`src/rtl/addr_sequencer.sv`:
```
// addr_sequencer: walks a flash word address through [START_ADDR, END_ADDR], two 8-bit samples per word.
// Build option ADDR_SEQ_LOOP_EN: wrap at region boundaries and keep playing; otherwise stop at the boundary.
module addr_sequencer #(
   parameter logic [22:0] START_ADDR = 23'h000000,
   parameter logic [22:0] END_ADDR   = 23'h07FFFF
) (
   input  logic        clk,
   input  logic        reset_n,
   input  logic        key_play,
   input  logic        key_pause,
   input  logic        key_restart,
   input  logic        dir_reverse,
   input  logic        new_value_read,
   output logic [22:0] mem_address,
   output logic        pause,
   output logic        reverse,
   output logic        end_reached
);

`ifdef ADDR_SEQ_LOOP_EN
   localparam bit LOOP_EN = 1'b1;
`else
   localparam bit LOOP_EN = 1'b0;
`endif

   typedef enum logic {IDLE = 1'b0, PLAY = 1'b1} state_t;

   state_t state, state_nxt;
   logic   half;
   logic   accept, step, at_bound, hit_end;

   // restart wins over a coincident read; reads outside PLAY are dropped
   assign accept   = (state == PLAY) && new_value_read && !key_restart;
   assign step     = accept && half;
   assign at_bound = reverse ? (mem_address == START_ADDR) : (mem_address == END_ADDR);
   assign hit_end  = step && at_bound;

   always_ff @(posedge clk or negedge reset_n) begin
      if (!reset_n) state <= IDLE;
      else          state <= state_nxt;
   end

   always_comb begin
      state_nxt = state;
      if (state == IDLE) begin
         if (key_play && !key_pause) state_nxt = PLAY;
      end else begin
         if (key_pause)               state_nxt = IDLE;
         else if (hit_end && !LOOP_EN) state_nxt = IDLE;
      end
   end

   // state is a single flop, so pause is a direct register output
   always_comb begin
      pause = (state == IDLE);
   end

   // direction is only re-sampled at a word boundary (or restart / IDLE) so a word never splits
   always_ff @(posedge clk or negedge reset_n) begin
      if (!reset_n) begin
         mem_address <= START_ADDR;
         half        <= 1'b0;
         reverse     <= 1'b0;
         end_reached <= 1'b0;
      end else begin
         end_reached <= hit_end;
         if (key_restart) begin
            mem_address <= dir_reverse ? END_ADDR : START_ADDR;
            half        <= 1'b0;
            reverse     <= dir_reverse;
         end else if (accept) begin
            half <= ~half;
            if (half) begin
               reverse <= dir_reverse;
               if (!at_bound)
                  mem_address <= reverse ? (mem_address - 23'd1) : (mem_address + 23'd1);
               else if (LOOP_EN)
                  mem_address <= reverse ? END_ADDR : START_ADDR;
            end
         end else if (state == IDLE) begin
            reverse <= dir_reverse;
         end
      end
   end

endmodule

```
`config.mk`:
```
export PLATFORM = asap7
export DESIGN_NAME = addr_sequencer
export DESIGN_NICKNAME = d
export VERILOG_FILES = /design/src/rtl/addr_sequencer.sv
export SDC_FILE = /design/constraint.sdc
export NUM_CORES = 1
export LEC_CHECK = 0
export BUFFER_PORTS_ARGS = -buffer_cell BUFx4_ASAP7_75t_R
export CAP_MARGIN = 10
export CORE_UTILIZATION = 60
export CORNER = BC
export CTS_BUF_LIST = BUFx4_ASAP7_75t_R BUFx8_ASAP7_75t_R BUFx16f_ASAP7_75t_R
export DETAILED_ROUTE_END_ITERATION = 16
export PLACE_DENSITY_LB_ADDON = 0.2
export SKIP_CTS_REPAIR_TIMING = 1
export SYNTH_ARGS = -nofsm -noshare
export SYNTH_HDL_FRONTEND = slang
export SYNTH_SLANG_ARGS = --single-unit
```
`constraint.sdc`:
```
# times in ps, capacitances in fF
create_clock -name clk -period 340 [get_ports clk]
set_input_delay 34 -clock clk [delete_from_list [all_inputs] [get_ports clk]]
set_output_delay 34 -clock clk [all_outputs]
set_load 2 [all_outputs]
```
`asap7_excerpts/config.mk`:
```
# Excerpt of asap7/config.mk
# The design's config.mk overrides what is set with ?=.
export DONT_USE_CELLS          = *x1p*_ASAP7* *xp*_ASAP7*
export DONT_USE_CELLS          += SDF* ICG*
export IO_PLACER_H             ?= M4
export IO_PLACER_V             ?= M5
export MIN_ROUTING_LAYER       ?= M2
export MIN_CLK_ROUTING_LAYER   ?= M4
export MAX_ROUTING_LAYER       ?= M7
```
`asap7_excerpts/tech.lef`:
```
# Excerpt of asap7/lef/asap7_tech_1x_201209.lef
LAYER M1
  TYPE ROUTING ;
  DIRECTION VERTICAL ;
  PITCH 0.036 ;
  WIDTH 0.018 ;
END M1
LAYER M2
  TYPE ROUTING ;
  DIRECTION HORIZONTAL ;
  WIDTH 0.018 ;
  PITCH 0.045 0.036 ;
END M2
LAYER M3
  TYPE ROUTING ;
  DIRECTION VERTICAL ;
  PITCH 0.036 ;
  WIDTH 0.018 ;
END M3
LAYER M4
  TYPE ROUTING ;
  DIRECTION HORIZONTAL ;
  PITCH 0.048 ;
  WIDTH 0.024 ;
END M4
LAYER M5
  TYPE ROUTING ;
  DIRECTION VERTICAL ;
  PITCH 0.048 ;
  WIDTH 0.024 ;
END M5
LAYER M6
  TYPE ROUTING ;
  DIRECTION HORIZONTAL ;
  PITCH 0.064 ;
  WIDTH 0.032 ;
END M6
LAYER M7
  TYPE ROUTING ;
  DIRECTION VERTICAL ;
  PITCH 0.064 ;
  WIDTH 0.032 ;
  TYPE ROUTING ;
  DIRECTION VERTICAL ;
END M7
# Excerpt of asap7/lef/asap7sc7p5t_28_R_1x_220121a.lef
SITE asap7sc7p5t
  CLASS CORE ;
  SIZE 0.054 BY 0.270 ;
END asap7sc7p5t
```
`asap7_excerpts/setRC.tcl`:
```
# Excerpt of asap7/setRC.tcl
# kohm/um and fF/um, for estimates until the routed wires are extracted.
set_layer_rc -layer M2 -resistance 4.62311E-02 -capacitance 1.84542E-01
set_layer_rc -layer M3 -resistance 3.63251E-02 -capacitance 1.53955E-01
set_layer_rc -layer M4 -resistance 2.03083E-02 -capacitance 1.89434E-01
set_layer_rc -layer M5 -resistance 1.93005E-02 -capacitance 1.71593E-01
set_layer_rc -layer M6 -resistance 1.18619E-02 -capacitance 1.76146E-01
set_layer_rc -layer M7 -resistance 1.25311E-02 -capacitance 1.47030E-01
set_wire_rc -signal -resistance 3.23151E-02 -capacitance 1.73323E-01
set_wire_rc -clock -resistance 5.13971E-02 -capacitance 1.44549E-01
```
`asap7_excerpts/cells.lib`:
```
/* An excerpt, not the whole library; the values are those that the flow read. Cells: for some kinds
   of gate, the type with the most instances after synthesis of the first run. Some cells of the
   worst setup path after layout of the first run are included. Some of that path's arcs have their
   delay table, with only the index points near the path's slews and loads. Of an arc's conditions,
   only those that set its delay on the path are kept. All files have the units and conditions of
   the first. Everything else is left out. */
/* asap7/lib/NLDM/asap7sc7p5t_AO_RVT_FF_nldm_211120.lib.gz */
library (asap7sc7p5t_AO_RVT_FF_nldm_211120) {
  delay_model : table_lookup;
  capacitive_load_unit (1,ff);
  leakage_power_unit : "1pW";
  time_unit : "1ps";
  voltage_unit : "1V";
  nom_temperature : 0;
  nom_voltage : 0.77;
  operating_conditions (PVT_0P77V_0C) {
    process : 1;
    temperature : 0;
    voltage : 0.77;
  }
  lu_table_template (delay_template_7x7_x1) {
    variable_1 : input_net_transition;
    variable_2 : total_output_net_capacitance;
  }
  cell (AO21x1_ASAP7_75t_R) {
    area : 0.08748;
    leakage_power () {
      value : 82.0151;
    }
    pin (Y) {
      direction : output;
      function : "(A1 * A2) + (B)";
    }
    pin (A1) {
      direction : input;
      capacitance : 0.620008;
    }
    pin (A2) {
      direction : input;
      capacitance : 0.634173;
    }
    pin (B) {
      direction : input;
      capacitance : 0.634463;
    }
  }
  cell (AOI22x1_ASAP7_75t_R) {
    area : 0.1458;
    pin (Y) {
      direction : output;
      function : "(!A1 * !B1) + (!A1 * !B2) + (!A2 * !B1) + (!A2 * !B2)";
      timing () {
        related_pin : "A2";
        timing_sense : negative_unate;
        timing_type : combinational;
        when : "(A1 * !B1 * B2)";
        cell_rise (delay_template_7x7_x1) {
          index_1 ("20, 40");
          index_2 ("2.88, 5.76");
          values ( \
            "18.6225, 25.9836", \
            "23.9511, 32.3951" \
          );
        }
      }
    }
    pin (A1) {
      direction : input;
      capacitance : 1.19891;
    }
    pin (A2) {
      direction : input;
      capacitance : 1.33496;
    }
    pin (B1) {
      direction : input;
      capacitance : 1.10319;
    }
    pin (B2) {
      direction : input;
      capacitance : 1.24856;
    }
  }
}
/* asap7/lib/NLDM/asap7sc7p5t_INVBUF_RVT_FF_nldm_220122.lib.gz */
library (asap7sc7p5t_INVBUF_RVT_FF_nldm_211120) {
  lu_table_template (delay_template_7x7_x1) {
    variable_1 : input_net_transition;
    variable_2 : total_output_net_capacitance;
  }
  cell (BUFx2_ASAP7_75t_R) {
    area : 0.0729;
    leakage_power () {
      value : 86.9786;
    }
    pin (Y) {
      direction : output;
      function : "A";
    }
    pin (A) {
      direction : input;
      capacitance : 0.577042;
    }
  }
  cell (INVx1_ASAP7_75t_R) {
    area : 0.04374;
    leakage_power () {
      value : 32.6162;
    }
    pin (Y) {
      direction : output;
      function : "!A";
    }
    pin (A) {
      direction : input;
      capacitance : 0.683716;
    }
  }
  cell (INVx2_ASAP7_75t_R) {
    area : 0.05832;
    pin (Y) {
      direction : output;
      function : "!A";
      timing () {
        related_pin : "A";
        timing_sense : negative_unate;
        timing_type : combinational;
        cell_rise (delay_template_7x7_x1) {
          index_1 ("20, 40, 80");
          index_2 ("11.52, 23.04");
          values ( \
            "23.4689, 38.5453", \
            "30.3434, 45.7047", \
            "40.8575, 59.4439" \
          );
        }
      }
    }
    pin (A) {
      direction : input;
      capacitance : 1.32045;
    }
  }
}
/* asap7/lib/NLDM/asap7sc7p5t_OA_RVT_FF_nldm_211120.lib.gz */
library (asap7sc7p5t_OA_RVT_FF_nldm_211120) {
  lu_table_template (delay_template_7x7_x1) {
    variable_1 : input_net_transition;
    variable_2 : total_output_net_capacitance;
  }
  cell (OA211x2_ASAP7_75t_R) {
    area : 0.11664;
    pin (Y) {
      direction : output;
      function : "(A1 * B * C) + (A2 * B * C)";
      timing () {
        related_pin : "A2";
        timing_sense : positive_unate;
        timing_type : combinational;
        cell_rise (delay_template_7x7_x1) {
          index_1 ("20, 40");
          index_2 ("1.44, 2.88");
          values ( \
            "22.9453, 25.7867", \
            "27.1119, 30.025" \
          );
        }
      }
    }
    pin (A1) {
      direction : input;
      capacitance : 0.541166;
    }
    pin (A2) {
      direction : input;
      capacitance : 0.570419;
    }
    pin (B) {
      direction : input;
      capacitance : 0.437017;
    }
    pin (C) {
      direction : input;
      capacitance : 0.447261;
    }
  }
}
/* asap7/lib/NLDM/asap7sc7p5t_SIMPLE_RVT_FF_nldm_211120.lib.gz */
library (asap7sc7p5t_SIMPLE_RVT_FF_nldm_250407) {
  cell (NAND2x1_ASAP7_75t_R) {
    area : 0.08748;
    cell_leakage_power : 73.0228;
    leakage_power () {
      value : 73.0228;
    }
    pin (Y) {
      direction : output;
      function : "(!A) + (!B)";
    }
    pin (A) {
      direction : input;
      capacitance : 1.07898;
    }
    pin (B) {
      direction : input;
      capacitance : 1.08055;
    }
  }
}
/* asap7/lib/NLDM/asap7sc7p5t_SEQ_RVT_FF_nldm_220123.lib */
library (asap7sc7p5t_SEQ_RVT_FF_nldm_220123) {
  lu_table_template (delay_template_7x7) {
    variable_1 : input_net_transition;
    variable_2 : total_output_net_capacitance;
  }
  cell (DFFASRHQNx1_ASAP7_75t_R) {
    area : 0.37908;
    leakage_power () {
      value : 190.671;
    }
    pin (QN) {
      direction : output;
      function : "IQN";
      timing () {
        related_pin : "CLK";
        timing_sense : non_unate;
        timing_type : rising_edge;
        cell_fall (delay_template_7x7) {
          index_1 ("20, 40");
          index_2 ("1.44, 2.88");
          values ( \
            "44.7739, 51.0991", \
            "48.9207, 55.2367" \
          );
        }
      }
    }
    pin (CLK) {
      direction : input;
      capacitance : 0.503152;
    }
    pin (D) {
      direction : input;
      capacitance : 0.623429;
    }
    pin (RESETN) {
      direction : input;
      capacitance : 0.802909;
    }
    pin (SETN) {
      direction : input;
      capacitance : 1.16446;
    }
    ff (IQN,IQNN) {
      clear : "!SETN";
      clocked_on : "CLK";
      next_state : "!D";
      preset : "!RESETN";
    }
  }
}
```
# Use of the excerpt's cells after synthesis of the first run
# synth_cell_usage
cell	count	area_um2
INVx1	36	1.575
AO21x1	31	2.712
NAND2x1	30	2.624
BUFx2	29	2.114
DFFASRHQNx1	27	10.235
OA211x2	4	0.467
AOI22x1	3	0.437
INVx2	1	0.058
types not in the excerpt (32)	190	21.666
total	351	41.888

# Slew, load and delay along the final worst setup path of the first run
# With extracted wires. A load is pins plus wire; the timer also models wire resistance, so a delay can differ from the table's value at that load.
# layout_launch
kind	reg2reg
launch_clock_arrival_ps	41.5
# layout_path_arcs
cell	arc	edges	input_wire_delay_ps	in_slew_ps	fanout	output_load_fF	cell_delay_ps	out_arrival_ps
DFFASRHQNx1	CLK->QN	rise->fall	0.0	22.3	2	2.21	48.5	90.1
INVx2	A->Y	fall->rise	0.2	23.8	16	16.30	29.5	119.7
FAx1	CI->CON	rise->fall	1.7	55.3	5	4.15	39.4	160.8
OA21x2	A2->Y	fall->fall	0.3	55.2	2	1.36	28.4	189.5
OR5x1	D->Y	fall->fall	0.1	9.3	2	2.77	39.6	229.2
AOI22x1	A2->Y	fall->rise	0.2	23.4	5	5.14	25.3	254.7
OA211x2	A2->Y	rise->rise	0.1	38.0	1	0.77	25.3	280.1
OR3x1	C->Y	rise->rise	0.1	8.5	2	1.72	14.8	295.0
AO32x1	A3->Y	rise->rise	0.1	14.2	1	0.74	18.4	313.5
AO21x1	A2->Y	rise->rise	0.1	11.0	1	0.69	13.9	327.4
# layout_path_end
t_arrival_ps	327.5
required_time_ps	369.1
setup_slack_ps	41.6

==> results of run 1 <==
cell type report:
class                           count  area [sq um]
Fill cell                         397          20.9
Sequential cell                    27          10.2
Multi-Input combinational cell    253          27.3
Inverter                           37          1.63
Tap cell                           60          1.75
Clock buffer                        4         0.408
Timing Repair Buffer               40          3.95
Tie cell                           27          1.18
routing by layer:
metal | routed length, microns | track usage, %
M2 | 335 | 26.0
M3 | 520 | 23.4
M4 | 133 | 2.16
M5 | 25 | 2.28
M6 | 0 | 0
M7 | 0 | 0
synthesized netlist by cell type (2+ instances only):
| cell type | count | area, sq um |
|---|---|---|
| OR2x2 | 11 | 0.962 |
| NAND3x1 | 2 | 0.321 |
| INVx1 | 36 | 1.57 |
| DFFASRHQNx1 | 27 | 10.2 |
| XNOR2x2 | 10 | 1.60 |
| AO21x2 | 2 | 0.204 |
| XOR2x2 | 2 | 0.321 |
| OR4x1 | 14 | 1.43 |
| OA211x2 | 4 | 0.467 |
| AND4x1 | 26 | 2.65 |
| AND3x1 | 10 | 0.875 |
| AND2x2 | 11 | 0.962 |
| AO21x1 | 31 | 2.71 |
| AO32x1 | 6 | 0.700 |
| AOI211x1 | 4 | 0.700 |
| AOI22x1 | 3 | 0.437 |
| NOR3x1 | 3 | 0.481 |
| NAND2x1 | 30 | 2.62 |
| BUFx2 | 29 | 2.11 |
| OR5x1 | 11 | 1.28 |
| BUFx6f | 4 | 0.583 |
| AOI21x1 | 5 | 0.583 |
| OR3x1 | 17 | 1.49 |
| OAI21x1 | 12 | 1.40 |
| AO221x1 | 10 | 1.46 |
| OA21x2 | 7 | 0.714 |
| AND2x4 | 2 | 0.292 |
| NOR2x1 | 8 | 0.700 |
| AND5x1 | 3 | 0.350 |
power breakdown:
group	total [mW]	internal, mW	switching, mW
Clock	0.0657	0.0284	0.0373
Sequential	0.124	0.100	0.0239
Combinational	0.173	0.0795	0.0932
Total	0.362	0.208	0.154
registers in the layout, summed over array words and instances, names as in the netlist:
register     count
state            1
mem_address     23
reverse          1
end_reached      1
half             1
critical path, delay by kind of cell, from the launching register on:
kind	cells	cell delay, ps
buffers and inverters	1	29
and+or+nand+nor	2	54
DFF	1	49
AOI/OAI and AO/OA	5	111
adders and majority gates	1	39
per-stage QoR:
| stage | power, mW | cell area (sq um) | hold WS, ps | std cells |
|---|---|---|---|---|
| after floorplan | 0.264 | 43.0 | 17.1 | 377 |
| after global placement | 0.295 | 46.0 | 44.3 | 443 |
| after detailed placement | 0.296 | 46.0 | 44.3 | 443 |
| after CTS | 0.360 | 46.4 | 0.0969 | 447 |
| after global routing | 0.372 | 46.4 | 9.06 | 448 |
| final | 0.362 | 46.4 | 8.66 | 448 |
cell families (layout without fill, tap and decap cells):
logic type                 Yosys count  after routing  synth area share, %
and+or+nand+nor                    149            149                 34.8
AOI/OAI and AO/OA                   90             90                 24.9
DFF                                 27             27                 24.4
xor gates and xnor gates            13             13                 5.01
buffers and inverters               70             81                 10.3
other                                1             27                0.104
adders and majority gates            1              1                0.487
worst min path at each step:
| stage | startpoint | end | depth (start not counted) |
|---|---|---|---|
| 2_1_floorplan | reset_n | end_reached$_DFF_PN0_ | 0 |
| 3_3_place_gp | reset_n | state$_DFF_PN0_ | 1 |
| 3_5_place_dp | reset_n | state$_DFF_PN0_ | 1 |
| 4_1_cts | reset_n | state$_DFF_PN0_ | 1 |
| 5_1_grt | key_restart | mem_address[10]$_DFFE_PN0P_ | 2 |
| 6_report | reset_n | state$_DFF_PN0_ | 2 |
==> results.json, run 1 <==
{
  "critPathCaptureType": "register",
  "cts_tree": "done",
  "crit_path_max_incr_delay_ps": 49,
  "slew_viol_final": 0,
  "ys_seq_elements": 27,
  "die_area_sq_um": 107,
  "drc_errors": 0,
  "cts.clk_slew.worst_paths_ps": 22,
  "r2r_end": "mem_address[20]$_DFFE_PN0P_",
  "cts_sinks": 27,
  "grt_setup_unrepaired": "false",
  "worst_slew_pin_slew_ps": 118,
  "synthArstFlopShare_pct": 100,
  "postLayoutCoreUtil_pct": 68.9,
  "start_kind": "register",
  "worstPathRequired_ps": 369,
  "max_cap_violations": 0,
  "synth_area_sq_um": 41.9,
  "cts_buffer_depth": 2,
  "grt_max_degree": 50,
  "crit_path_end": "mem_address[20]$_DFFE_PN0P_",
  "pwr_density_cell_mw_per_mm2": 7800,
  "area_growth_pct": 10.9,
  "track_usage_pct": 11.1,
  "leakagePower_nw": 25.0,
  "max-slew-margin-rel_pct": 63.0,
  "die_y_microns": 10.4,
  "ys_seq_area_share_pct": 24.4,
  "initial_core_util_pct": 62.2,
  "skew_ps": 2.89,
  "setup_violations": 0,
  "syn_avg_cell_area_sq_um": 0.119,
  "drt-pass1-iter-count": 4,
  "final_nets": 397,
  "r2r-start": "reverse$_DFFE_PN0P_",
  "slowest_stage": "DFFASRHQNx1",
  "crit_arrival_ps": 327,
  "vias": 3717,
  "final_cell_mix": "INVx1 (36), BUFx4 (36), AO21x1 (31)",
  "synthDistinctLibCells": 40,
  "outcome": "complete, no violations",
  "reg2reg_depth": 9,
  "yosysWarnings": 1,
  "fin_crit_ps": 298,
  "hpwlAfterDp_microns": 732,
  "pre_cts_slack_ps": 49.4,
  "fin_ws_ps": 41.6,
  "gp_congestion": 0.616,
  "first_iter_violations": 141,
  "drive_gt1_share_pct": 25.3,
  "grt_pass1_wl_microns": 1570,
  "io_pins": 33,
  "critPathMaxFanout": 16,
  "crit_chain": "INVx2, FAx1, OA21x2, OR5x1, AOI22x1, OA211x2, OR3x1, AO32x1, AO21x1",
  "crit_type": "register to register",
  "root_buffer": "BUFx4",
  "clock_latency_ps": 42,
  "placementRows": 30,
  "fmax_mhz": 3350,
  "ys.flop_type": "DFFASRHQNx1",
  "vias_per_cell": 8.30,
  "tns_ps": 0,
  "die_w_microns": 10.4,
  "cts_buffers": 3,
  "io_buffer_count": 32,
  "startpoint": "reverse$_DFFE_PN0P_",
  "hold_viol_final": 0,
  "irDropWorstVdd_v": 0.00230,
  "core_area_sq_um": 67.4,
  "r2r_slack_ps": 42,
  "wire_per_inst_microns": 2.26,
  "num_antenna_cells": 0,
  "htree_num_levels": 1,
  "period_share_pct": 87.8,
  "drt-total-wl_microns": 1010,
  "worstHoldPathType": "input pin to async pin",
  "grt_pass1_vias": 3189,
  "syn_inst": 351,
  "overflow": 0,
  "postRouteAntennaNets": 0
}
(Power assumes the default switching activity.)
==> inputs of run 2 (changes only) <==
--- a/config.mk
+++ b/config.mk
@@ -5,12 +5,12 @@
 export SDC_FILE = /design/constraint.sdc
 export NUM_CORES = 1
 export LEC_CHECK = 0
-export BUFFER_PORTS_ARGS = -buffer_cell BUFx4_ASAP7_75t_R
 export CAP_MARGIN = 10
-export CORE_UTILIZATION = 60
+export CORE_UTILIZATION = 64
 export CORNER = BC
 export CTS_BUF_LIST = BUFx4_ASAP7_75t_R BUFx8_ASAP7_75t_R BUFx16f_ASAP7_75t_R
 export DETAILED_ROUTE_END_ITERATION = 16
+export DONT_BUFFER_PORTS = 1
 export PLACE_DENSITY_LB_ADDON = 0.2
 export SKIP_CTS_REPAIR_TIMING = 1
 export SYNTH_ARGS = -nofsm -noshare
==> results.json, run 2 (synthesis results as in run 1) <==
{
  "vias_per_cell": 8.48,
  "cts_tree": "done",
  "crit_path_max_incr_delay_ps": 59,
  "crit_arrival_ps": 333,
  "comb_power_share_pct": 45.4,
  "layout_commonest_cell": "INVx1",
  "period_share_pct": 89.0,
  "die_w_microns": 10.1,
  "fin_cells": 419,
  "cts_buffers": 3,
  "worstHoldPathType": "input pin to register",
  "placementRows": 29,
  "cts_sinks": 27,
  "io_pins": 33,
  "drt-pass1-iter-count": 4,
  "core_area_sq_um": 63.0,
  "drc_errors": 0,
  "track_usage_pct": 12.0,
  "postRouteAntennaNets": 0,
  "post_dp_cell_area_sq_um": 42.8,
  "drive_gt1_share_pct": 19.7,
  "overflow": 0,
  "max-slew-margin-rel_pct": 58.7,
  "dp_cells": 411,
  "die_area_sq_um": 102,
  "gp_congestion": 0.594,
  "pwr-share-clk_pct": 19.4,
  "grt_setup_unrepaired": "false",
  "pwr-share-seq_pct": 35.2,
  "die_y_microns": 10.1,
  "critPathCaptureType": "register",
  "power.internal_mw": 0.193,
  "final_nets": 370,
  "wire_per_inst_microns": 2.43,
  "slew_viol_final": 0,
  "fin_crit_ps": 303,
  "root_buffer": "BUFx4",
  "power_mw": 0.345,
  "area_growth_pct": 3.86,
  "violations": "negative hold slack",
  "vias": 3554,
  "start_kind": "register",
  "fmax_mhz": 3300,
  "outcome": "finished with violations",
  "crit_chain": "INVx1, FAx1, OA21x2, OR5x1, AOI22x1, OA211x2, OR3x1, AO32x1, AO21x1",
  "skew_ps": 2.89,
  "largest_register_ff_count": 23,
  "grt_max_degree": 50,
  "r2r_slack_ps": 37,
  "drt-total-wl_microns": 1020,
  "slowest_stage": "DFFASRHQNx1",
  "first_iter_violations": 146,
  "cts.clk_slew.worst_paths_ps": 23,
  "hold_ws_ps": -0.533,
  "worstPathRequired_ps": 371,
  "tns_ps": 0,
  "hpwlAfterDp_microns": 720,
  "grt_pass1_wl_microns": 1530,
  "top_register": "mem_address",
  "design_area_sq_um": 43.5,
  "io_buffer_count": 0,
  "pwr_density_cell_mw_per_mm2": 7930,
  "clock_latency_ps": 42,
  "final_cell_mix": "INVx1 (36), AO21x1 (31), NAND2x1 (30)",
  "switching_share_pct": 44.0,
  "setup_violations": 0,
  "leakagePower_nw": 22.8,
  "max_cap_violations": 0,
  "cts_buffer_depth": 2,
  "htree_num_levels": 1,
  "num_antenna_cells": 0,
  "fillers": 372,
  "irDropWorstVdd_v": 0.00227,
  "initial_core_util_pct": 66.5,
  "switchingPower_mw": 0.152,
  "hold_viol_final": 1,
  "critPathMaxFanout": 7,
  "grt_pass1_vias": 3039,
  "worst_slew_pin_slew_ps": 132,
  "crit_type": "register to register"
}
## run 2: area by class of cell
| type | instances | area, sq um | share of cell area [%] |
|---|---|---|---|
| multi-input cells | 253 | 27.3 | 62.7 |
| repair buffers | 13 | 1.08 | 2.48 |
| clock buffers | 4 | 0.408 | 0.938 |
| well taps | 58 | 1.69 | 3.89 |
| inverters | 37 | 1.63 | 3.75 |
| tie cells | 27 | 1.18 | 2.71 |
| flip-flops and latches | 27 | 10.2 | 23.5 |
## run 2: path summary, 6_finish.rpt
check                                           start                          end  cells after the start
min in group asynchronous                     reset_n   mem_address[5]$_DFFE_PN0P_                      1
hold / removal                            key_restart          reverse$_DFFE_PN0P_                      2
hold reg to reg                      half$_DFFE_PN0P_             half$_DFFE_PN0P_                      2
setup / recovery           mem_address[1]$_DFFE_PN0P_  mem_address[20]$_DFFE_PN0P_                      9
setup reg to reg           mem_address[1]$_DFFE_PN0P_  mem_address[20]$_DFFE_PN0P_                      9
max in group asynchronous                     reset_n  mem_address[15]$_DFFE_PN0P_                      1
## run 2: power groups by stage
stage / registers [mW] / clock network (mW) / logic, mW
detailed placement: 0.123 / 0 / 0.149
CTS: 0.121 / 0.0672 / 0.150
finish: 0.121 / 0.0668 / 0.157
floorplan: 0.109 / 0 / 0.155
global placement: 0.123 / 0 / 0.148
global route: 0.122 / 0.0685 / 0.162
## run 2: metrics by stage
stage               util [%]  setup WS (ps)
global route            69.1           29.5
detailed placement      67.9           44.2
finish                  69.1           37.4
CTS                     68.6           41.0
floorplan                  -           9.34
global placement        67.9           47.7
## run 2: routing by layer
layer | GRT usage [%] | wire, microns | vias to the layer above
M1 | - | - | 1268
M4 | 3.00 | 142 | 41
M3 | 26.0 | 527 | 318
M7 | 0 | 0 | -
M5 | 2.75 | 33 | 0
M2 | 26.0 | 312 | 1927
M6 | 0 | 0 | 0
## run 2: critical path, delay by kind of cell, from the launching register on
kind | cells | cell delay (ps)
AO/OA/AOI/OAI | 5 | 113
adder cells (fa/ha/maj) | 1 | 35
buffers and inverters | 1 | 29
flip-flops | 1 | 59
AND/OR/NAND/NOR | 2 | 54
==> inputs of run 3 (changes only) <==
--- a/config.mk
+++ b/config.mk
@@ -6,7 +6,7 @@
 export NUM_CORES = 1
 export LEC_CHECK = 0
 export CAP_MARGIN = 10
-export CORE_UTILIZATION = 64
+export CORE_UTILIZATION = 43
 export CORNER = BC
 export CTS_BUF_LIST = BUFx4_ASAP7_75t_R BUFx8_ASAP7_75t_R BUFx16f_ASAP7_75t_R
 export DETAILED_ROUTE_END_ITERATION = 16
==> results.json, run 3 (synthesis results as in run 1) <==
{
  "placementRows": 36,
  "core_area_sq_um": 95.5,
  "crit_type": "register to register",
  "hold_viol_final": 0,
  "die_w_microns": 11.9,
  "reg2reg_depth": 8,
  "htree_num_levels": 1,
  "grt_max_degree": 50,
  "top_register": "mem_address",
  "max_cap_violations": 0,
  "root_buffer": "BUFx4",
  "irDropWorstVdd_v": 0.00185,
  "gp_congestion": 0.593,
  "grt_pass1_wl_microns": 1590,
  "pwr_density_cell_mw_per_mm2": 7770,
  "clock_latency_ps": 43,
  "design_area_sq_um": 44.0,
  "slew_viol_final": 0,
  "cts_buffer_depth": 2,
  "m2_usage_pct": 21.4,
  "worst_slew_pin_slew_ps": 159,
  "max-slew-margin-rel_pct": 50.4,
  "start_kind": "register",
  "power_mw": 0.341,
  "critPathMaxFanout": 49,
  "post_dp_cell_area_sq_um": 43.3,
  "num_antenna_cells": 0,
  "die_y_microns": 11.9,
  "worstPathRequired_ps": 370,
  "cts_buffers": 3,
  "fin_crit_ps": 306,
  "wire_per_inst_microns": 2.48,
  "overflow": 0,
  "cts_sinks": 27,
  "final_cell_mix": "INVx1 (36), AO21x1 (31), NAND2x1 (30)",
  "drt-total-wl_microns": 1080,
  "vias_per_cell": 8.22,
  "grt_pass1_vias": 2990,
  "cts_tree": "done",
  "crit_arrival_ps": 336,
  "grt_setup_unrepaired": "false",
  "outcome": "complete, no violations",
  "hpwlAfterDp_microns": 768,
  "fmax_mhz": 3270,
  "critPathCaptureType": "register",
  "track_usage_pct": 9.01,
  "initial_core_util_pct": 43.8,
  "drc_errors": 0,
  "period_share_pct": 90.0,
  "first_iter_violations": 142,
  "vias": 3569,
  "io_pins": 33,
  "grt_use_m3_pct": 18.8,
  "worstHoldPathType": "input pin to async pin",
  "postRouteAntennaNets": 0,
  "cts.clk_slew.worst_paths_ps": 25,
  "leakagePower_nw": 22.8,
  "busiest_layer": "M2",
  "layout_commonest_cell": "INVx1",
  "area_growth_pct": 4.94,
  "die_area_sq_um": 141,
  "io_buffer_count": 0,
  "m4_usage_pct": 2.01,
  "drt-pass1-iter-count": 4,
  "final_nets": 371,
  "setup_violations": 0,
  "tns_ps": 0,
  "drive_gt1_share_pct": 19.9,
  "skew_ps": 3.40,
  "fin_ws_ps": 33.9,
  "pre_cts_slack_ps": 43.4,
  "largest_register_ff_count": 23
}
[run 3: cell types whose count changed in the layout (fill, tap and decap cells not counted)]
cell   before  now
BUFx4       4    3
BUFx3       9   10
INVx2       1    2
[run 3: worst paths after layout]
kind                                      from                     endpoint  slack, ps
max                        reverse$_DFFE_PN0P_  mem_address[20]$_DFFE_PN0P_         34
min reg2reg                   half$_DFFE_PN0P_             half$_DFFE_PN0P_         64
min                                    reset_n          reverse$_DFFE_PN0P_        0.5
max reg2reg                reverse$_DFFE_PN0P_  mem_address[20]$_DFFE_PN0P_         34
min in group clk                   dir_reverse   mem_address[7]$_DFFE_PN0P_        0.7
max in group asynchronous              reset_n  mem_address[22]$_DFFE_PN0P_        317
[run 3: through the flow]
step                hold slack (ps)  std cells  utilization [%]
floorplan                      17.1        377                -
global placement               17.9        426             45.3
detailed placement             17.9        426             45.3
CTS                           -30.0        430             45.7
global route                  0.698        434             46.0
finish                        0.537        434             46.0
[run 3: metal layers]
metal / vias up / wire, microns / part of all wire [%]
M6: 0 / 0 / 0
M2: 2050 / 406 / 38
M7: - / 0 / 0
M5: 0 / 25 / 2.3
M3: 221 / 547 / 51
M1: 1270 / - / -
M4: 28 / 95 / 8.8
[run 3: layout make-up]
type / instances / area (sq um)
clock inverters: 1 / 0.0583
fillers: 549 / 51.6
multi-input cells: 253 / 27.3
clock buffers: 3 / 0.306
repair buffers: 14 / 1.17
flip-flops and latches: 27 / 10.2
tie cells: 27 / 1.18
inverters: 37 / 1.63
well taps: 72 / 2.10
[run 3: critical path: stages (launching register included)]
cell         delay [ps]
DFFASRHQNx1          49
BUFx3                31
OA21x2               35
OR5x1                39
AOI22x1              25
OA211x2              25
OR3x1                15
AO32x1               18
AO21x1               14
[run 3: power breakdown]
part | internal (mW) | switching, mW | total, mW
sequential | 0.100 | 0.0232 | 0.123
clock | 0.0225 | 0.0404 | 0.0629
combinational | 0.0654 | 0.0899 | 0.155
